This run uses the IHP SG13G2 PDK with a modified .lib file. The gates' delay, capacitance and power values were changed, so the results differ from those of the original IHP SG13G2. The other PDK files (.lef, .gds, wire RC) are unchanged.

File: config.mk
export PLATFORM = ihp-sg13g2
export DESIGN_NAME = alu_ex_result_stage
export DESIGN_NICKNAME = d
export VERILOG_FILES = /design/src/rtl/alu_ex_result_stage.sv
export SDC_FILE = /design/constraint.sdc
export NUM_CORES = 1
export LEC_CHECK = 0
export ABC_AREA = 0
export BUFFER_PORTS_ARGS = -buffer_cell sg13g2_buf_4
export CAP_MARGIN = 20
export CORE_MARGIN = 24
export CORE_UTILIZATION = 29
export CTS_CLUSTER_SIZE = 5
export DETAILED_ROUTE_END_ITERATION = 10
export LIB_FILES = /design/modified/sg13g2_stdcell_typ_1p20V_25C.lib
export PLACE_DENSITY_LB_ADDON = 0.05
export SLEW_MARGIN = 15
export SYNTH_ARGS = -nofsm -noshare
export SYNTH_HDL_FRONTEND = slang
export SYNTH_SLANG_ARGS = --single-unit
File: constraint.sdc
create_clock -name clk -period 0.9 [get_ports clk]
set_clock_uncertainty 0.1 [all_clocks]
set_input_delay 0.135 -clock clk [delete_from_list [all_inputs] [get_ports clk]]
set_output_delay 0.135 -clock clk [all_outputs]
set_load 0.005 [all_outputs]
File: src/rtl/alu_ex_result_stage.sv
// EX->MEM result stage: 2-entry skid buffer; out_zero is taken from the captured result; ALU_OVF_TRAP_EN turns trapping signed overflow into a CP0 exception record.
// Latency 1 cycle from push to out_valid; in_ready is registered and falls when the buffer is full or an exception is pending.
module alu_ex_result_stage #(
   parameter int WIDTH = 32,
   parameter int REGW  = 5,
   parameter int PCW   = 32
) (
   input  logic             clk,
   input  logic             reset,
   input  logic             flush,
   input  logic             in_valid,
   output logic             in_ready,
   input  logic [WIDTH-1:0] alu_out,
   input  logic             alu_v,
   input  logic             ovf_trap,
   input  logic [REGW-1:0]  in_dest,
   input  logic             in_wen,
   input  logic [PCW-1:0]   in_pc,
   output logic             out_valid,
   input  logic             out_ready,
   output logic [WIDTH-1:0] out_result,
   output logic             out_zero,
   output logic             out_ovf,
   output logic [REGW-1:0]  out_dest,
   output logic             out_wen,
   output logic             exc_pending,
   output logic [PCW-1:0]   exc_epc,
   output logic [4:0]       exc_cause,
   input  logic             exc_ack
);

   localparam logic [4:0] EXC_OV = 5'd12;

   // Occupancy of the skid buffer; the exception flag is tracked separately.
   typedef enum logic [1:0] {
      IDLE = 2'd0,
      HALF = 2'd1,
      FULL = 2'd2
   } state_t;

   state_t state, state_n;

   logic             head, tail;
   logic [WIDTH-1:0] ent_result [2];
   logic             ent_zero   [2];
   logic             ent_ovf    [2];
   logic [REGW-1:0]  ent_dest   [2];
   logic             ent_wen    [2];

   logic push, pop, trap, enq, in_ovf;
   logic exc_n, in_ready_n;

   assign push = in_valid & in_ready;
   assign pop  = out_valid & out_ready;

`ifdef ALU_OVF_TRAP_EN
   // A trapping overflow never reaches the buffer, so no register write can follow it.
   assign trap   = push & ovf_trap & alu_v;
   assign enq    = push & ~trap;
   assign in_ovf = alu_v & ~ovf_trap;
`else
   assign trap   = 1'b0;
   assign enq    = push;
   assign in_ovf = alu_v & ovf_trap;
`endif

   always_comb begin
      state_n = state;
      if (flush) begin
         state_n = IDLE;
      end else begin
         case (state)
            IDLE:    state_n = enq ? HALF : IDLE;
            HALF: begin
               if (enq && !pop)      state_n = FULL;
               else if (!enq && pop) state_n = IDLE;
               else                  state_n = HALF;
            end
            FULL:    state_n = pop ? HALF : FULL;
            default: state_n = IDLE;
         endcase
      end
   end

   // A flush discards an in-flight trap too, but leaves a latched exception alone.
   always_comb begin
      exc_n = exc_pending;
      if (exc_pending)
         exc_n = ~exc_ack;
      else if (trap && !flush)
         exc_n = 1'b1;
      in_ready_n = (state_n != FULL) & ~exc_n;
   end

   always_ff @(posedge clk) begin
      if (reset) begin
         state       <= IDLE;
         head        <= 1'b0;
         tail        <= 1'b0;
         in_ready    <= 1'b1;
         exc_pending <= 1'b0;
         exc_epc     <= '0;
         exc_cause   <= '0;
         for (int i = 0; i < 2; i++) begin
            ent_result[i] <= '0;
            ent_zero[i]   <= 1'b0;
            ent_ovf[i]    <= 1'b0;
            ent_dest[i]   <= '0;
            ent_wen[i]    <= 1'b0;
         end
      end else begin
         state       <= state_n;
         in_ready    <= in_ready_n;
         exc_pending <= exc_n;
         if (flush) begin
            head <= 1'b0;
            tail <= 1'b0;
         end else begin
            if (enq) begin
               ent_result[tail] <= alu_out;
               ent_zero[tail]   <= ~|alu_out;
               ent_ovf[tail]    <= in_ovf;
               ent_dest[tail]   <= in_dest;
               ent_wen[tail]    <= in_wen;
               tail             <= ~tail;
            end
            if (pop)
               head <= ~head;
            if (trap && !exc_pending) begin
               exc_epc   <= in_pc;
               exc_cause <= EXC_OV;
            end
         end
      end
   end

   assign out_valid  = (state != IDLE);
   assign out_result = ent_result[head];
   assign out_zero   = ent_zero[head];
   assign out_ovf    = ent_ovf[head];
   assign out_dest   = ent_dest[head];
   assign out_wen    = ent_wen[head];

endmodule

File: ihp-sg13g2_excerpts/config.mk
# Some lines of ihp-sg13g2/config.mk
# A value set with ?= is a default, which the design's own settings replace.
export DONT_USE_CELLS += \
sg13g2_lgcp_1 \
sg13g2_sighold \
sg13g2_slgcp_1 \
sg13g2_dfrbp_2
export IO_PLACER_V ?= Metal2
export IO_PLACER_H ?= Metal3
export MIN_ROUTING_LAYER    ?= Metal2
export MAX_ROUTING_LAYER    ?= Metal5
File: ihp-sg13g2_excerpts/tech.lef
# Some lines of ihp-sg13g2/lef/sg13g2_tech.lef
LAYER Metal2
  TYPE ROUTING ;
  DIRECTION VERTICAL ;
  PITCH 0.48 ;
  WIDTH 0.20 ;
END Metal2
LAYER Metal3
  TYPE ROUTING ;
  DIRECTION HORIZONTAL ;
  PITCH 0.42 ;
  WIDTH 0.20 ;
END Metal3
LAYER Metal4
  TYPE ROUTING ;
  DIRECTION VERTICAL ;
  PITCH 0.48 ;
  WIDTH 0.20 ;
END Metal4
LAYER Metal5
  TYPE ROUTING ;
  DIRECTION HORIZONTAL ;
  PITCH 0.42 ;
  WIDTH 0.20 ;
END Metal5
# Some lines of ihp-sg13g2/lef/sg13g2_stdcell.lef
SITE CoreSite
  CLASS CORE ;
  SIZE 0.48 BY 3.78 ;
END CoreSite
File: ihp-sg13g2_excerpts/setRC.tcl
# Some lines of ihp-sg13g2/setRC.tcl
# Resistance in kohm and capacitance in pF, per um of wire. Final timing uses extracted values instead.
set_layer_rc -layer Metal2 -resistance 2.53519E-03 -capacitance 1.69121E-04
set_layer_rc -layer Metal3 -resistance 1.54329E-03 -capacitance 1.82832E-04
set_layer_rc -layer Metal4 -resistance 6.31424E-04 -capacitance 1.66454E-04
set_layer_rc -layer Metal5 -resistance 6.84051E-04 -capacitance 8.57431E-05
set_wire_rc -signal -resistance 2.07259E-03 -capacitance 1.73072E-04
set_wire_rc -clock -resistance 2.48603E-03 -capacitance 1.44812E-04
File: ihp-sg13g2_excerpts/modified/cells.lib
/* Modified .lib (not the original IHP SG13G2 values) */
/* Excerpt of the modified library that the flow read. It holds, for a selection of cell families,
   the type with the most instances after synthesis (run 1). Some cells of the worst setup path
   after synthesis (run 1) are included. Some of that path's arcs have their delay table, with only
   the index points near the path's slews and loads. Where several tables fit an arc's edges, the
   slowest sets its delay; tables that set no delay on this path are left out. The other tables are
   samples, cut to their first index points. Everything else is left out. */
/* /design/modified/sg13g2_stdcell_typ_1p20V_25C.lib (modified) */
library (sg13g2_stdcell_typ_1p20V_25C) {
  delay_model : table_lookup;
  capacitive_load_unit (1,pf);
  leakage_power_unit : "1pW";
  time_unit : "1ns";
  voltage_unit : "1V";
  input_threshold_pct_fall : 50;
  input_threshold_pct_rise : 50;
  nom_voltage : 1.2;
  output_threshold_pct_fall : 50;
  output_threshold_pct_rise : 50;
  slew_lower_threshold_pct_fall : 20;
  slew_lower_threshold_pct_rise : 20;
  slew_upper_threshold_pct_fall : 80;
  slew_upper_threshold_pct_rise : 80;
  power_lut_template (POWER_7x7ds1) {
    variable_1 : input_transition_time;
    variable_2 : total_output_net_capacitance;
  }
  lu_table_template (TIMING_DELAY_7x7ds1) {
    variable_1 : input_net_transition;
    variable_2 : total_output_net_capacitance;
  }
  power_lut_template (passive_POWER_7x1ds1) {
    variable_1 : input_transition_time;
  }
  cell (sg13g2_a22oi_1) {
    area : 10.8486;
    cell_leakage_power : 136.088;
    pin (Y) {
      direction : "output";
      function : "!((A1*A2)+(B1*B2))";
      timing () {
        related_pin : "A1";
        timing_sense : negative_unate;
        timing_type : combinational;
        cell_rise (TIMING_DELAY_7x7ds1) {
          index_1 ("0.0186, 0.0966, 0.174");
          index_2 ("0.001, 0.0234, 0.039");
          values ( \
            "0.0573198, 0.196683, 0.292285", \
            "0.0869497, 0.231987, 0.327985", \
            "0.10457, 0.261374, 0.35823" \
          );
        }
      }
    }
    pin (A1) {
      direction : "input";
      capacitance : 0.00294843;
      rise_capacitance : 0.00292654;
      fall_capacitance : 0.00297032;
    }
    pin (A2) {
      direction : "input";
      capacitance : 0.00294091;
      rise_capacitance : 0.00298971;
      fall_capacitance : 0.00289211;
    }
    pin (B1) {
      direction : "input";
      capacitance : 0.00288598;
      rise_capacitance : 0.0030163;
      fall_capacitance : 0.00275567;
    }
    pin (B2) {
      direction : "input";
      capacitance : 0.00286462;
      rise_capacitance : 0.00292485;
      fall_capacitance : 0.0028044;
    }
  }
  cell (sg13g2_buf_1) {
    area : 7.2576;
    cell_leakage_power : 107.007;
    pin (X) {
      direction : "output";
      function : "A";
    }
    pin (A) {
      direction : "input";
      capacitance : 0.00194652;
      rise_capacitance : 0.00197175;
      fall_capacitance : 0.00192128;
    }
  }
  cell (sg13g2_buf_16) {
    area : 45.36;
    pin (X) {
      direction : "output";
      function : "A";
      timing () {
        related_pin : "A";
        timing_sense : positive_unate;
        timing_type : combinational;
        cell_rise (TIMING_DELAY_7x7ds1) {
          index_1 ("0.0186, 0.0966");
          index_2 ("0.001, 0.3744");
          values ( \
            "0.0503726, 0.116948", \
            "0.084249, 0.151898" \
          );
        }
      }
    }
    pin (A) {
      direction : "input";
      capacitance : 0.0146629;
      rise_capacitance : 0.0149088;
      fall_capacitance : 0.014417;
    }
  }
  cell (sg13g2_buf_8) {
    area : 23.5872;
    pin (X) {
      direction : "output";
      function : "A";
      timing () {
        related_pin : "A";
        timing_sense : positive_unate;
        timing_type : combinational;
        cell_fall (TIMING_DELAY_7x7ds1) {
          index_1 ("0.0186, 0.0966");
          index_2 ("0.001, 0.1872, 0.312");
          values ( \
            "0.0567367, 0.115726, 0.147872", \
            "0.0901782, 0.150256, 0.182456" \
          );
        }
      }
    }
    pin (A) {
      direction : "input";
      capacitance : 0.00736657;
      rise_capacitance : 0.00748961;
      fall_capacitance : 0.00724354;
    }
  }
  cell (sg13g2_dfrbpq_1) {
    area : 48.9888;
    cell_leakage_power : 495.201;
    pin (Q) {
      direction : "output";
      function : "IQ";
      timing () {
        related_pin : "CLK";
        timing_sense : non_unate;
        timing_type : rising_edge;
        cell_rise (TIMING_DELAY_7x7ds1) {
          index_1 ("0.0186, 0.0966");
          index_2 ("0.001, 0.0234");
          values ( \
            "0.0953503, 0.135149", \
            "0.118269, 0.158418" \
          );
        }
      }
    }
    pin (CLK) {
      direction : "input";
      capacitance : 0.00271429;
      rise_capacitance : 0.00290996;
      fall_capacitance : 0.002486;
      internal_power () {
        rise_power (passive_POWER_7x1ds1) {
          index_1 ("0.0186, 0.0966");
          values ( \
            "0.0135876, 0.0131124" \
          );
        }
      }
    }
    pin (D) {
      direction : "input";
      capacitance : 0.00139123;
      rise_capacitance : 0.00138134;
      fall_capacitance : 0.00140113;
    }
    pin (RESET_B) {
      direction : "input";
      capacitance : 0.00498493;
      rise_capacitance : 0.00499466;
      fall_capacitance : 0.00497681;
    }
    ff (IQ,IQN) {
      clear : "RESET_B'";
      clocked_on : "CLK";
      next_state : "D";
    }
  }
  cell (sg13g2_inv_1) {
    area : 5.4432;
    cell_leakage_power : 40.9521;
    pin (Y) {
      direction : "output";
      function : "!(A)";
      timing () {
        related_pin : "A";
        timing_sense : negative_unate;
        timing_type : combinational;
        cell_rise (TIMING_DELAY_7x7ds1) {
          index_1 ("0.0186, 0.0966, 0.174");
          index_2 ("0.001, 0.0234");
          values ( \
            "0.0166574, 0.0687665", \
            "0.0322651, 0.103177", \
            "0.040062, 0.130434" \
          );
        }
      }
    }
    pin (A) {
      direction : "input";
      capacitance : 0.00243733;
      rise_capacitance : 0.00248132;
      fall_capacitance : 0.00239335;
    }
  }
  cell (sg13g2_mux2_1) {
    area : 18.144;
    cell_leakage_power : 137.95;
    pin (X) {
      direction : "output";
      function : "(!S*A0)+(S*A1)";
      timing () {
        related_pin : "S";
        timing_sense : negative_unate;
        timing_type : combinational;
        when : "(A0 * !A1)";
        cell_fall (TIMING_DELAY_7x7ds1) {
          index_1 ("0.0186, 0.0966, 0.174");
          index_2 ("0.001, 0.0234, 0.039");
          values ( \
            "0.11643, 0.171935, 0.202281", \
            "0.144473, 0.199917, 0.230367", \
            "0.162343, 0.217689, 0.248263" \
          );
        }
      }
      internal_power () {
        related_pin : "S";
        rise_power (POWER_7x7ds1) {
          index_1 ("0.0186, 0.0966");
          index_2 ("0.001, 0.0234, 0.039");
          values ( \
            "0.0154305, 0.0160775, 0.0161243", \
            "0.0152752, 0.0158894, 0.0159887" \
          );
        }
      }
    }
    pin (A0) {
      direction : "input";
      capacitance : 0.00236347;
      rise_capacitance : 0.00239956;
      fall_capacitance : 0.00232737;
    }
    pin (A1) {
      direction : "input";
      capacitance : 0.00245192;
      rise_capacitance : 0.00248787;
      fall_capacitance : 0.00241597;
    }
    pin (S) {
      direction : "input";
      capacitance : 0.00429276;
      rise_capacitance : 0.0043321;
      fall_capacitance : 0.00425343;
    }
  }
  cell (sg13g2_nand2b_1) {
    area : 9.072;
    cell_leakage_power : 104.181;
    pin (Y) {
      direction : "output";
      function : "!(!A_N*B)";
      timing () {
        related_pin : "A_N";
        timing_sense : positive_unate;
        timing_type : combinational;
        cell_rise (TIMING_DELAY_7x7ds1) {
          index_1 ("0.0186, 0.0966, 0.174");
          index_2 ("0.001, 0.0234, 0.039");
          values ( \
            "0.0328166, 0.0740647, 0.101483", \
            "0.0538279, 0.0954356, 0.122972", \
            "0.0670793, 0.109067, 0.13656" \
          );
        }
      }
    }
    pin (A_N) {
      direction : "input";
      capacitance : 0.00244398;
      rise_capacitance : 0.00247659;
      fall_capacitance : 0.00241136;
    }
    pin (B) {
      direction : "input";
      capacitance : 0.00329765;
      rise_capacitance : 0.00342664;
      fall_capacitance : 0.00316867;
    }
  }
  cell (sg13g2_nor4_1) {
    area : 10.8864;
    cell_leakage_power : 48.8833;
    pin (Y) {
      direction : "output";
      function : "!(A+B+C+D)";
    }
    pin (A) {
      direction : "input";
      capacitance : 0.00244913;
      rise_capacitance : 0.00242097;
      fall_capacitance : 0.00247729;
    }
    pin (B) {
      direction : "input";
      capacitance : 0.00246246;
      rise_capacitance : 0.00245497;
      fall_capacitance : 0.00246994;
    }
    pin (C) {
      direction : "input";
      capacitance : 0.00243731;
      rise_capacitance : 0.00244866;
      fall_capacitance : 0.00242595;
    }
    pin (D) {
      direction : "input";
      capacitance : 0.00232272;
      rise_capacitance : 0.00239806;
      fall_capacitance : 0.0022474;
    }
  }
  cell (sg13g2_nor4_2) {
    area : 21.7728;
    pin (Y) {
      direction : "output";
      function : "!(A+B+C+D)";
      timing () {
        related_pin : "C";
        timing_sense : negative_unate;
        timing_type : combinational;
        cell_rise (TIMING_DELAY_7x7ds1) {
          index_1 ("0.0186, 0.0966");
          index_2 ("0.001, 0.0468");
          values ( \
            "0.0850853, 0.340851", \
            "0.107103, 0.365145" \
          );
        }
      }
    }
    pin (A) {
      direction : "input";
      capacitance : 0.00472228;
      rise_capacitance : 0.00466773;
      fall_capacitance : 0.00477683;
    }
    pin (B) {
      direction : "input";
      capacitance : 0.00468807;
      rise_capacitance : 0.00467384;
      fall_capacitance : 0.00470229;
    }
    pin (C) {
      direction : "input";
      capacitance : 0.00465109;
      rise_capacitance : 0.00467412;
      fall_capacitance : 0.00462806;
    }
    pin (D) {
      direction : "input";
      capacitance : 0.00453786;
      rise_capacitance : 0.00468932;
      fall_capacitance : 0.00438639;
    }
  }
  cell (sg13g2_o21ai_1) {
    area : 9.072;
    cell_leakage_power : 89.9144;
    pin (Y) {
      direction : "output";
      function : "!((A1+A2)*B1)";
      timing () {
        related_pin : "A1";
        timing_sense : negative_unate;
        timing_type : combinational;
        cell_rise (TIMING_DELAY_7x7ds1) {
          index_1 ("0.0186, 0.0966, 0.174");
          index_2 ("0.001, 0.0234");
          values ( \
            "0.070852, 0.237045", \
            "0.101069, 0.271394", \
            "0.120717, 0.300791" \
          );
        }
      }
      internal_power () {
        related_pin : "B1";
        rise_power (POWER_7x7ds1) {
          index_1 ("0.0186, 0.0966");
          index_2 ("0.001, 0.0234");
          values ( \
            "0.00186423, 0.00242956", \
            "0.00169541, 0.00216974" \
          );
        }
      }
    }
    pin (A1) {
      direction : "input";
      capacitance : 0.00249495;
      rise_capacitance : 0.00256349;
      fall_capacitance : 0.0024264;
    }
    pin (A2) {
      direction : "input";
      capacitance : 0.00247204;
      rise_capacitance : 0.00261038;
      fall_capacitance : 0.00233371;
    }
    pin (B1) {
      direction : "input";
      capacitance : 0.00237513;
      rise_capacitance : 0.00244172;
      fall_capacitance : 0.00230853;
    }
  }
  cell (sg13g2_or2_1) {
    area : 9.072;
    cell_leakage_power : 95.3628;
    pin (X) {
      direction : "output";
      function : "(A+B)";
      timing () {
        related_pin : "A";
        timing_sense : positive_unate;
        timing_type : combinational;
        cell_rise (TIMING_DELAY_7x7ds1) {
          index_1 ("0.0186, 0.0966, 0.174");
          index_2 ("0.001, 0.0234, 0.039");
          values ( \
            "0.0597487, 0.129681, 0.17572", \
            "0.0991422, 0.16963, 0.215725", \
            "0.124547, 0.195956, 0.242008" \
          );
        }
      }
    }
    pin (A) {
      direction : "input";
      capacitance : 0.00187625;
      rise_capacitance : 0.00186907;
      fall_capacitance : 0.00188342;
    }
    pin (B) {
      direction : "input";
      capacitance : 0.00174581;
      rise_capacitance : 0.00178521;
      fall_capacitance : 0.00170641;
    }
  }
  cell (sg13g2_tiehi) {
    area : 7.2576;
    cell_leakage_power : 33.0977;
    pin (L_HI) {
      direction : "output";
      function : "1";
    }
  }
  cell (sg13g2_xnor2_1) {
    area : 14.5152;
    cell_leakage_power : 130.494;
    pin (Y) {
      direction : "output";
      function : "!(A^B)";
      timing () {
        related_pin : "A";
        timing_sense : non_unate;
        timing_type : combinational;
        cell_rise (TIMING_DELAY_7x7ds1) {
          index_1 ("0.0186, 0.0966");
          index_2 ("0.001, 0.0234, 0.039");
          values ( \
            "0.0326377, 0.111849, 0.165808", \
            "0.0491627, 0.13115, 0.185327" \
          );
        }
      }
    }
    pin (A) {
      direction : "input";
      capacitance : 0.00539692;
      rise_capacitance : 0.00542878;
      fall_capacitance : 0.00536506;
    }
    pin (B) {
      direction : "input";
      capacitance : 0.00488478;
      rise_capacitance : 0.00490523;
      fall_capacitance : 0.00486433;
    }
  }
}
The following results are with the modified .lib, not the original.
# Yosys cells after proc, flatten, opt, wreduce, memory -nomap -nowiden
# Memories as Yosys holds them, arrays and structs flattened. A register that Yosys moved wholly into a read port is not among the register bits.
# Cells that the tools add are included.
[totals]
register_bits = 6
ramBits = 80
inputBits = 78
output_inout_bits = 80
n_memories = 5
[op_classes]
eq_ne = 3
muxes = 38
n_bitwise = 8
n_reduce_logical = 14
[mem_list]
columns = ["memory", "words", "word_bits", "rd", "rd_clocked_by_memory_dff", "write_ports", "line", "rtl"]
rows = [
  ["ent_result", 2, 32, 1, 1, 2, "44", "logic [WIDTH-1:0] ent_result [2];"],
  ["ent_dest", 2, 5, 1, 1, 2, "47", "logic [REGW-1:0] ent_dest [2];"],
  ["ent_ovf", 2, 1, 1, 1, 2, "46", "logic ent_ovf [2];"],
  ["ent_wen", 2, 1, 1, 1, 2, "48", "logic ent_wen [2];"],
  ["ent_zero", 2, 1, 1, 1, 2, "45", "logic ent_zero [2];"],
]
[ops]
columns = ["cell", "n"]
rows = [
  ["32-bit OR reduction", 2],
  ["1-bit 2-to-1 mux", 32],
  ["32-bit 2-to-1 mux", 1],
  ["2-bit 2-to-1 mux", 3],
  ["2-bit one-hot mux with 3 select lines", 1],
  ["5-bit 2-to-1 mux", 1],
  ["5-bit OR reduction", 1],
  ["1-bit bitwise AND", 4],
  ["1-bit inverter", 4],
  ["1-bit zero test", 3],
  ["1-bit OR reduction", 3],
  ["2-bit by 1-bit equality test with 1-bit output (second input constant)", 1],
  ["2-bit equality test (second input constant)", 1],
  ["1-bit logical AND", 2],
  ["2-bit zero test", 1],
  ["2-bit != test (second input constant)", 1],
  ["2-bit nonzero test", 1],
  ["2-bit OR reduction", 1],
]

# Logic depth before layout (Yosys ltp)
# Gate-level depths: netlist (run 1).
[depth]
ltp_word = 9
ltp_mapped = 6
ltp_nobuf = 4

# Least setup slack after synthesis (run 1)
# Ideal clock, no wire load.
[synth_path]
kind = "input-to-reg"
startpoint = "in reset"
endpoint = "mem ent_zero[0]"
setup_time_ns = 0.073
arrival_time_ns = 0.611
t_required_ns = 0.727
path_slack_ns = 0.116
stages = 5
path_buffers = 3
path_cell_list = "buf_8 -> nor4_2 -> buf_8 -> buf_16 -> mux2_1"
[synth_lines]
columns = ["element", "line", "rtl"]
rows = [
  ["start, declared", "9", "input logic reset,"],
  ["end, declared", "45", ""],
]

# Use of the excerpt's cells after synthesis (run 1)
[synth_cells_by_type]
columns = ["lib_cell", "n", "total_area_um2"]
rows = [
  ["dfrbpq_1", 87, 4262.0],
  ["o21ai_1", 79, 716.7],
  ["nand2b_1", 78, 707.6],
  ["buf_1", 50, 362.9],
  ["mux2_1", 44, 798.3],
  ["buf_8", 15, 353.8],
  ["nor4_1", 9, 98.0],
  ["buf_16", 4, 181.4],
  ["inv_1", 4, 21.8],
  ["nor4_2", 2, 43.5],
  ["xnor2_1", 1, 14.5],
  ["a22oi_1", 1, 10.8],
  ["or2_1", 1, 9.1],
  ["tiehi", 1, 7.3],
  ["types not in the excerpt (10)", 97, 743.9],
  ["total", 473, 8331.7],
]

# Slew, load and delay along the worst setup path after synthesis (run 1)
# Ideal clock, no wire load.
[synth_launch]
kind = "input-to-reg"
port_arrival_ns = 0.1350
[synth_path_arcs]
columns = ["lib_cell", "pins", "edge_in_out", "input_transition_ns", "load_pF", "cell_delay_ns"]
rows = [
  ["buf_8", "A -> X", "fall -> fall", 0.0000, 0.0192, 0.0545],
  ["nor4_2", "C -> Y", "fall -> rise", 0.0200, 0.0075, 0.1217],
  ["buf_8", "A -> X", "rise -> rise", 0.1173, 0.0598, 0.1114],
  ["buf_16", "A -> X", "rise -> rise", 0.0419, 0.0462, 0.0686],
  ["mux2_1", "S -> X", "rise -> fall", 0.0238, 0.0014, 0.1193],
]
[synth_path_end]
arrival_time_ns = 0.6105
t_required_ns = 0.7269
path_slack_ns = 0.1164

The following results are with the modified .lib, not the original.
==> results of run 1 <==
## state kept, by name (all words and copies together), names as in the netlist, named ones only
register and flops:
tail 1, ent_dest 10, in_ready 1, ent_zero 2, exc_pending 1, ent_result 64
ent_ovf 2, head 1, state 2, ent_wen 2
## Yosys cell counts, drive strengths merged, types with 2 or more instances
cell and count:
nor4 11, mux2 44, inv 4, dfrbpq 87, nor3 5, nand4 2
nor2 2, o21ai 79, nor2b 3, nand2 79, nand3 3, buf 70
nand2b 78
## routing by layer
metal   up-vias  track usage (%)  part of all wire [%]
Metal5        -                0                     0
Metal4        0                0                  0.10
Metal3        6            8.695                    45
Metal2     1601            12.97                    55
Metal1     2058                -                     -
## final cells by class
| cell class | instances | share of cell area [%] |
|---|---|---|
| Multi-Input combinational cell | 310 | 25.77 |
| Timing Repair Buffer | 210 | 24.83 |
| Sequential cell | 87 | 34.73 |
| Inverter | 4 | 0.1773 |
| Clock buffer | 26 | 7.167 |
| Tie cell | 124 | 7.330 |
## stage by stage
step / hold slack, ns / setup TNS (ns) / setup WS (ns)
final: 0.02042 / -2.757 / -0.09704
after detailed placement: 0.08589 / -5.982 / -0.1396
after CTS: 0.004348 / -3.729 / -0.1236
after floorplan: 0.07159 / 0 / 0.1164
after global routing: 0.01346 / -5.173 / -0.1487
after global placement: 0.07980 / -6.851 / -0.1511
## where the power goes
group / internal, mW / switching (mW)
Clock: 3.60 / 1.20
Combinational: 0.650 / 0.315
Sequential: 6.63 / 0.0366
## worst min path at each step
stage                startpoint  slack [ns]  cells after the start           to
detailed placement  exc_pending        0.09                      2  exc_pending
finish                    flush        0.02                      3         tail
CTS                       flush       0.004                      3         tail
floorplan           exc_pending        0.07                      2  exc_pending
global placement    exc_pending        0.08                      2  exc_pending
global route              flush        0.01                      3         head
## worst max-delay path: stages (launching register included)
cell      delay, ns
dfrbpq_2       0.15
buf_1          0.09
buf_8          0.07
mux2_1         0.14
buf_4          0.07
## cell families (layout without fill, tap and decap cells)
| kind of cell | Yosys count | count (layout) | share of synthesized area (%) |
|---|---|---|---|
| and+or+nand+nor | 184 | 184 | 18.86 |
| DFF | 87 | 87 | 51.15 |
| AOI/OAI and AO/OA | 80 | 80 | 8.732 |
| buffers and inverters | 74 | 240 | 11.15 |
| muxes | 44 | 44 | 9.582 |
| other | 2 | 124 | 0.1742 |
| xor gates and xnor gates | 2 | 2 | 0.3484 |
## repair_timing
item                                    CTS  global route
endpoints found under the setup margin  100           110
pin swaps                                 2             4
setup buffers                             4             3
gates resized for setup                  32            33
endpoints found under the hold margin    83             0
cloned                                    0             0
hold buffers                             43             0
==> results by group, run 1 <==
Status
  – Status: complete, but fails checks
  – Failing checks: max-fanout violations, negative setup slack

Critical path
  – Critical path required time: 0.66 ns
  – Crit. End Element: output port
  – Max FO, Critical Path: 5
  – Startpoint types: flip-flop
  – Worst r2r src: tail
  – CP Class: reg2out
  – Cells on worst reg2reg path: 8
  – Crit path to: out_result[0]
  – RR Endpoint: ent_result[1][4]
  – CP arrival: 0.76 ns
  – Reg2reg setup slack: 0.05 ns

Timing
  – Fin crit period: 0.9970 ns
  – Max Fclk: roughly 1000 MHz
  – Tightest Pin Transition: 0.2168 ns
  – Setup violators final: 40
  – Max-fanout violation count: 1
  – Final Cycle Share: 110.8%
  – Slew Viols, Final: 0
  – RSZ-0062 raised after global routing: yes
  – Hold Violations, Final: 0
  – Worst Slack Setup Final: -0.09704 ns
  – Max-slew headroom at the worst pin: between 90% and 100%

CTS
  – Reg clk slew, reported paths: 0.02 ns
  – CTS tree: done
  – H-Tree Depth: 4
  – CTS Sinks: 87
  – Clk buf depth: 2
  – Num CTS Buffers: 17
  – Clk Latency, worst-skew pair: 0.25 ns
  – CTS Root Cell: buf_8

GRT
  – Vias in the first global route: 4050
  – First-pass GRT wire length: 28.01 mm
  – Largest net degree at the start of global routing: 17
  – Antenna violations before repair: 0
  – All-Layer GR Usage: between 5 and 6%
  – Congestion Overflow GR: 0

Drt
  – Starting DRC count in detailed routing: 143
  – First drt pass iteration count: 4
  – DR WL/cell: between 20 and 25 µm
  – Vias: ~3700
  – Antenna viol nets, final: 0
  – DRT Metal2 WL: roughly 10 mm
  – Metal3 routed WL: 8.270 mm
  – DRT Wirelength: about 18 mm
  – Via density: 4.816
  – WL Metal4: approximately 19 µm
  – DR DRC count: 0

Logic synthesis
  – Seq/Total Area, Yosys: between 50% and 60%
  – #FFs+latches synth: 87
  – Synth Cell Area: 8332 µm²
  – Synth warn: 1
  – Synthesized area per cell: approximately 18 µm²
  – Top FF cell, synth: dfrbpq_1
  – Area share of the largest cell type after synthesis: 51.15%
  – Synth area leader: dfrbpq_1
  – Distinct cells, synth: 24
  – Cells after Synth: 473
  – Ranking of synthesized cells by area: dfrbpq_1 (51%), mux2_1 (9.6%), o21ai_1 (8.6%)

Final layout
  – # nets final: 832
  – Final instance area: 12280 µm²
  – Finished Core Util: 43.57%
  – Ratio of cells with drive above 1 in the final layout: 21.29%
  – Antenna cell count: 0
  – Layout area overhead: 47.36%
  – Reg area: 4264 µm²
  – Most common cell after layout, fill and taps aside: buf_4
  – Multi-input logic area: ~3200 µm²
  – Fill cells: approximately 1700
  – Non-filler cells, final: 761
  – Most frequent cells in the layout: buf_4 (111), tiehi (87), dfrbpq_1 (86), o21ai_1 (79)

Placement
  – Area after DPL: 10160 µm²
  – Placed cells: 685
  – Final GP Congestion: 0.5374
  – Final HPWL DP: 14.65 mm
  – I/O Buffers: 88

Pwr
  – Peak supply drop: 0.03196 V
  – Leakage: approximately 700 nW
  – Power Density: 1012 nW/µm²
  – Final Power: 12.43 mW

Floorplanning
  – # Taps: 0
  – Initial core utilization: 29.56%
  – Placeable Area: 28180 µm²
  – Rows: 44
  – Die footprint: 47310 µm²
  – Height of the die: 217.5 µm
  – Die width: between 200 and 250 µm
  – Number of I/O pins: 158

Job
  – Maxcap violations: 0

Min path
  – HP Class: in2reg
Note: power is estimated with default switching activity, not from simulation.
==> inputs of run 2 (changes only) <==
- BUFFER_PORTS_ARGS: -buffer_cell sg13g2_buf_4 -> -buffer_cell sg13g2_buf_1
- TNS_END_PERCENT: not set -> 30
The following results are with the modified .lib, not the original.
==> results by group, run 2 (synthesized netlist as in run 1, its figures left out) <==
Pwr
  – Reg power frac: 54.2%
  – Power Density: 1060 nW/µm²
  – Combinational power share: 6.6%
  – Leakage: 679.1 nW
  – Sw power: approximately 1.6 mW
  – Clock Power Share: 39.2%
  – Peak supply drop: around 0.043 V
  – Cell Int Power: 10.74 mW
  – Switching Share: 12.68%

CTS
  – CTS Sinks: 87
  – H-Tree Depth: 4
  – Clk buf depth: 2
  – CTS Root Cell: buf_8
  – Clk Latency, worst-skew pair: 0.25 ns
  – Reg clk slew, reported paths: about 0.020 ns
  – CTS tree: done
  – Num CTS Buffers: 17

Drt
  – Starting DRC count in detailed routing: 90
  – DRT Wirelength: 18.61 mm
  – Via density: 4.764
  – First drt pass iteration count: 4
  – Antenna viol nets, final: 0
  – DR DRC count: 0
  – DR WL/cell: 24.23 µm
  – Vias: about 3700

Critical path
  – CP Class: reg2out
  – Worst path bufs/invs: 3
  – Critical path required time: 0.66 ns
  – Startpoint types: flip-flop
  – Max FO, Critical Path: 8
  – CP peak stage delay: 0.15 ns
  – Crit path cell chain: buf_8, buf_16, mux2_1, buf_2
  – CP arrival: 0.77 ns
  – CP max-delay cell: dfrbpq_2
  – CP top delay family: buffers and inverters
  – Crit. End Element: output port

Final layout
  – Largest regs: ent_result x64, ent_dest x10
  – Largest register FFs: 64
  – Ratio of cells with drive above 1 in the final layout: 12.76%
  – Finished Core Util: 41.19%
  – Layout area overhead: 39.33%
  – Most common cell after layout, fill and taps aside: buf_1
  – Reg with most FFs: ent_result
  – Antenna cell count: 0
  – # nets final: 839
  – Most frequent cells in the layout: buf_1 (122), tiehi (87), dfrbpq_1 (84), o21ai_1 (79), nand2b_1 (78)
  – Fill cells: 1812

Status
  – Failing checks: max-fanout violations, negative setup slack
  – Status: complete, but fails checks

Timing
  – Hold Violations, Final: 0
  – Fin crit period: 1.009 ns
  – Tightest Pin Transition: 0.2420 ns
  – Max-slew headroom at the worst pin: 90.35%
  – Max Fclk: 991.2 MHz
  – Max-fanout violation count: 1
  – Final Cycle Share: 112.1%
  – RSZ-0062 raised after global routing: yes
  – Worst Slack Setup Final: -0.1089 ns
  – Setup violators final: 42
  – Slew Viols, Final: 0

Placement
  – I/O Buffers: 88
  – Final HPWL DP: 14.78 mm
  – DP Worst Slack: -0.1560 ns
  – Final GP Congestion: 0.5371

Floorplanning
  – Initial core utilization: 29.56%
  – Placeable Area: around 28000 µm²
  – Die footprint: 47310 µm²
  – # Taps: 0
  – Height of the die: 217.5 µm
  – Rows: 44
  – Number of I/O pins: around 160
  – Die width: 217.5 µm

Job
  – Maxcap violations: 0

GRT
  – First-pass GRT wire length: 28.43 mm
  – Congestion Overflow GR: 0
  – Antenna violations before repair: 0
  – Vias in the first global route: 4152
  – All-Layer GR Usage: 5.371%
  – Largest net degree at the start of global routing: 17

Min path
  – HP Class: in2reg
run 2: path summary, 6_finish.rpt:
path	startpoint	to	slack (ns)	depth (start not counted)
setup / recovery	flip-flop	out_result[26]	-0.11	4
hold / removal	alu_out[9]	ent_result[0][9]	0.02	4
setup reg to reg	tail	ent_result[1][6]	-0.01	5
hold reg to reg	exc_pending	exc_pending	0.08	2
run 2: cell type report:
class | instances | area [µm²] | share of cell area [%]
inverters | 4 | 23.59 | 0.2032
multi-input cells | 310 | 3173 | 27.34
flip-flops and latches | 87 | 4267 | 36.76
repair buffers | 217 | 2364 | 20.37
tie cells | 124 | 899.9 | 7.752
clock buffers | 26 | 880.0 | 7.581
run 2: repair_timing:
action                     4_1_cts  5_1_grt
gates resized for setup         47       35
pin swaps                        2        2
setup endpoints to repair      100      116
hold buffers                    41        0
setup buffers                    5        4
hold endpoints to repair        79        0
run 2: worst min-delay path, stage by stage:
cell	delay [ns]
buf_1	0.07
buf_1	0.08
nand2_1	0.02
o21ai_1	0.04
run 2: power by group through the flow:
| stage | Sequential [mW] | Combinational, mW | Clock [mW] |
|---|---|---|---|
| 4_1_cts | 6.67 | 0.790 | 4.93 |
| 2_1_floorplan | 6.70 | 0.475 | 0 |
| 3_5_place_dp | 6.72 | 0.631 | 0 |
| 5_1_grt | 6.67 | 0.902 | 5.10 |
| 6_report | 6.67 | 0.816 | 4.82 |
| 3_3_place_gp | 6.71 | 0.630 | 0 |
run 2: layer usage:
metal | vias to the layer above | global-route usage, % | wire length, µm
Metal5 | - | 0 | 0
Metal4 | 0 | 0 | 19
Metal3 | 10 | 8.724 | 8354
Metal2 | 1579 | 13.24 | 10240
Metal1 | 2070 | - | -
run 2: stage by stage:
stage	hold WS, ns	total power, mW	cell area, µm²	TNS, ns	std cells
after floorplan	0.07159	7.177	9217	0	595
after CTS	0.01299	12.39	11450	-4.784	765
final	0.02228	12.30	11610	-3.187	768
after detailed placement	0.07998	7.347	9580	-8.248	694
after global placement	0.07744	7.344	9573	-6.666	693
after global routing	0.03187	12.67	11610	-8.960	768
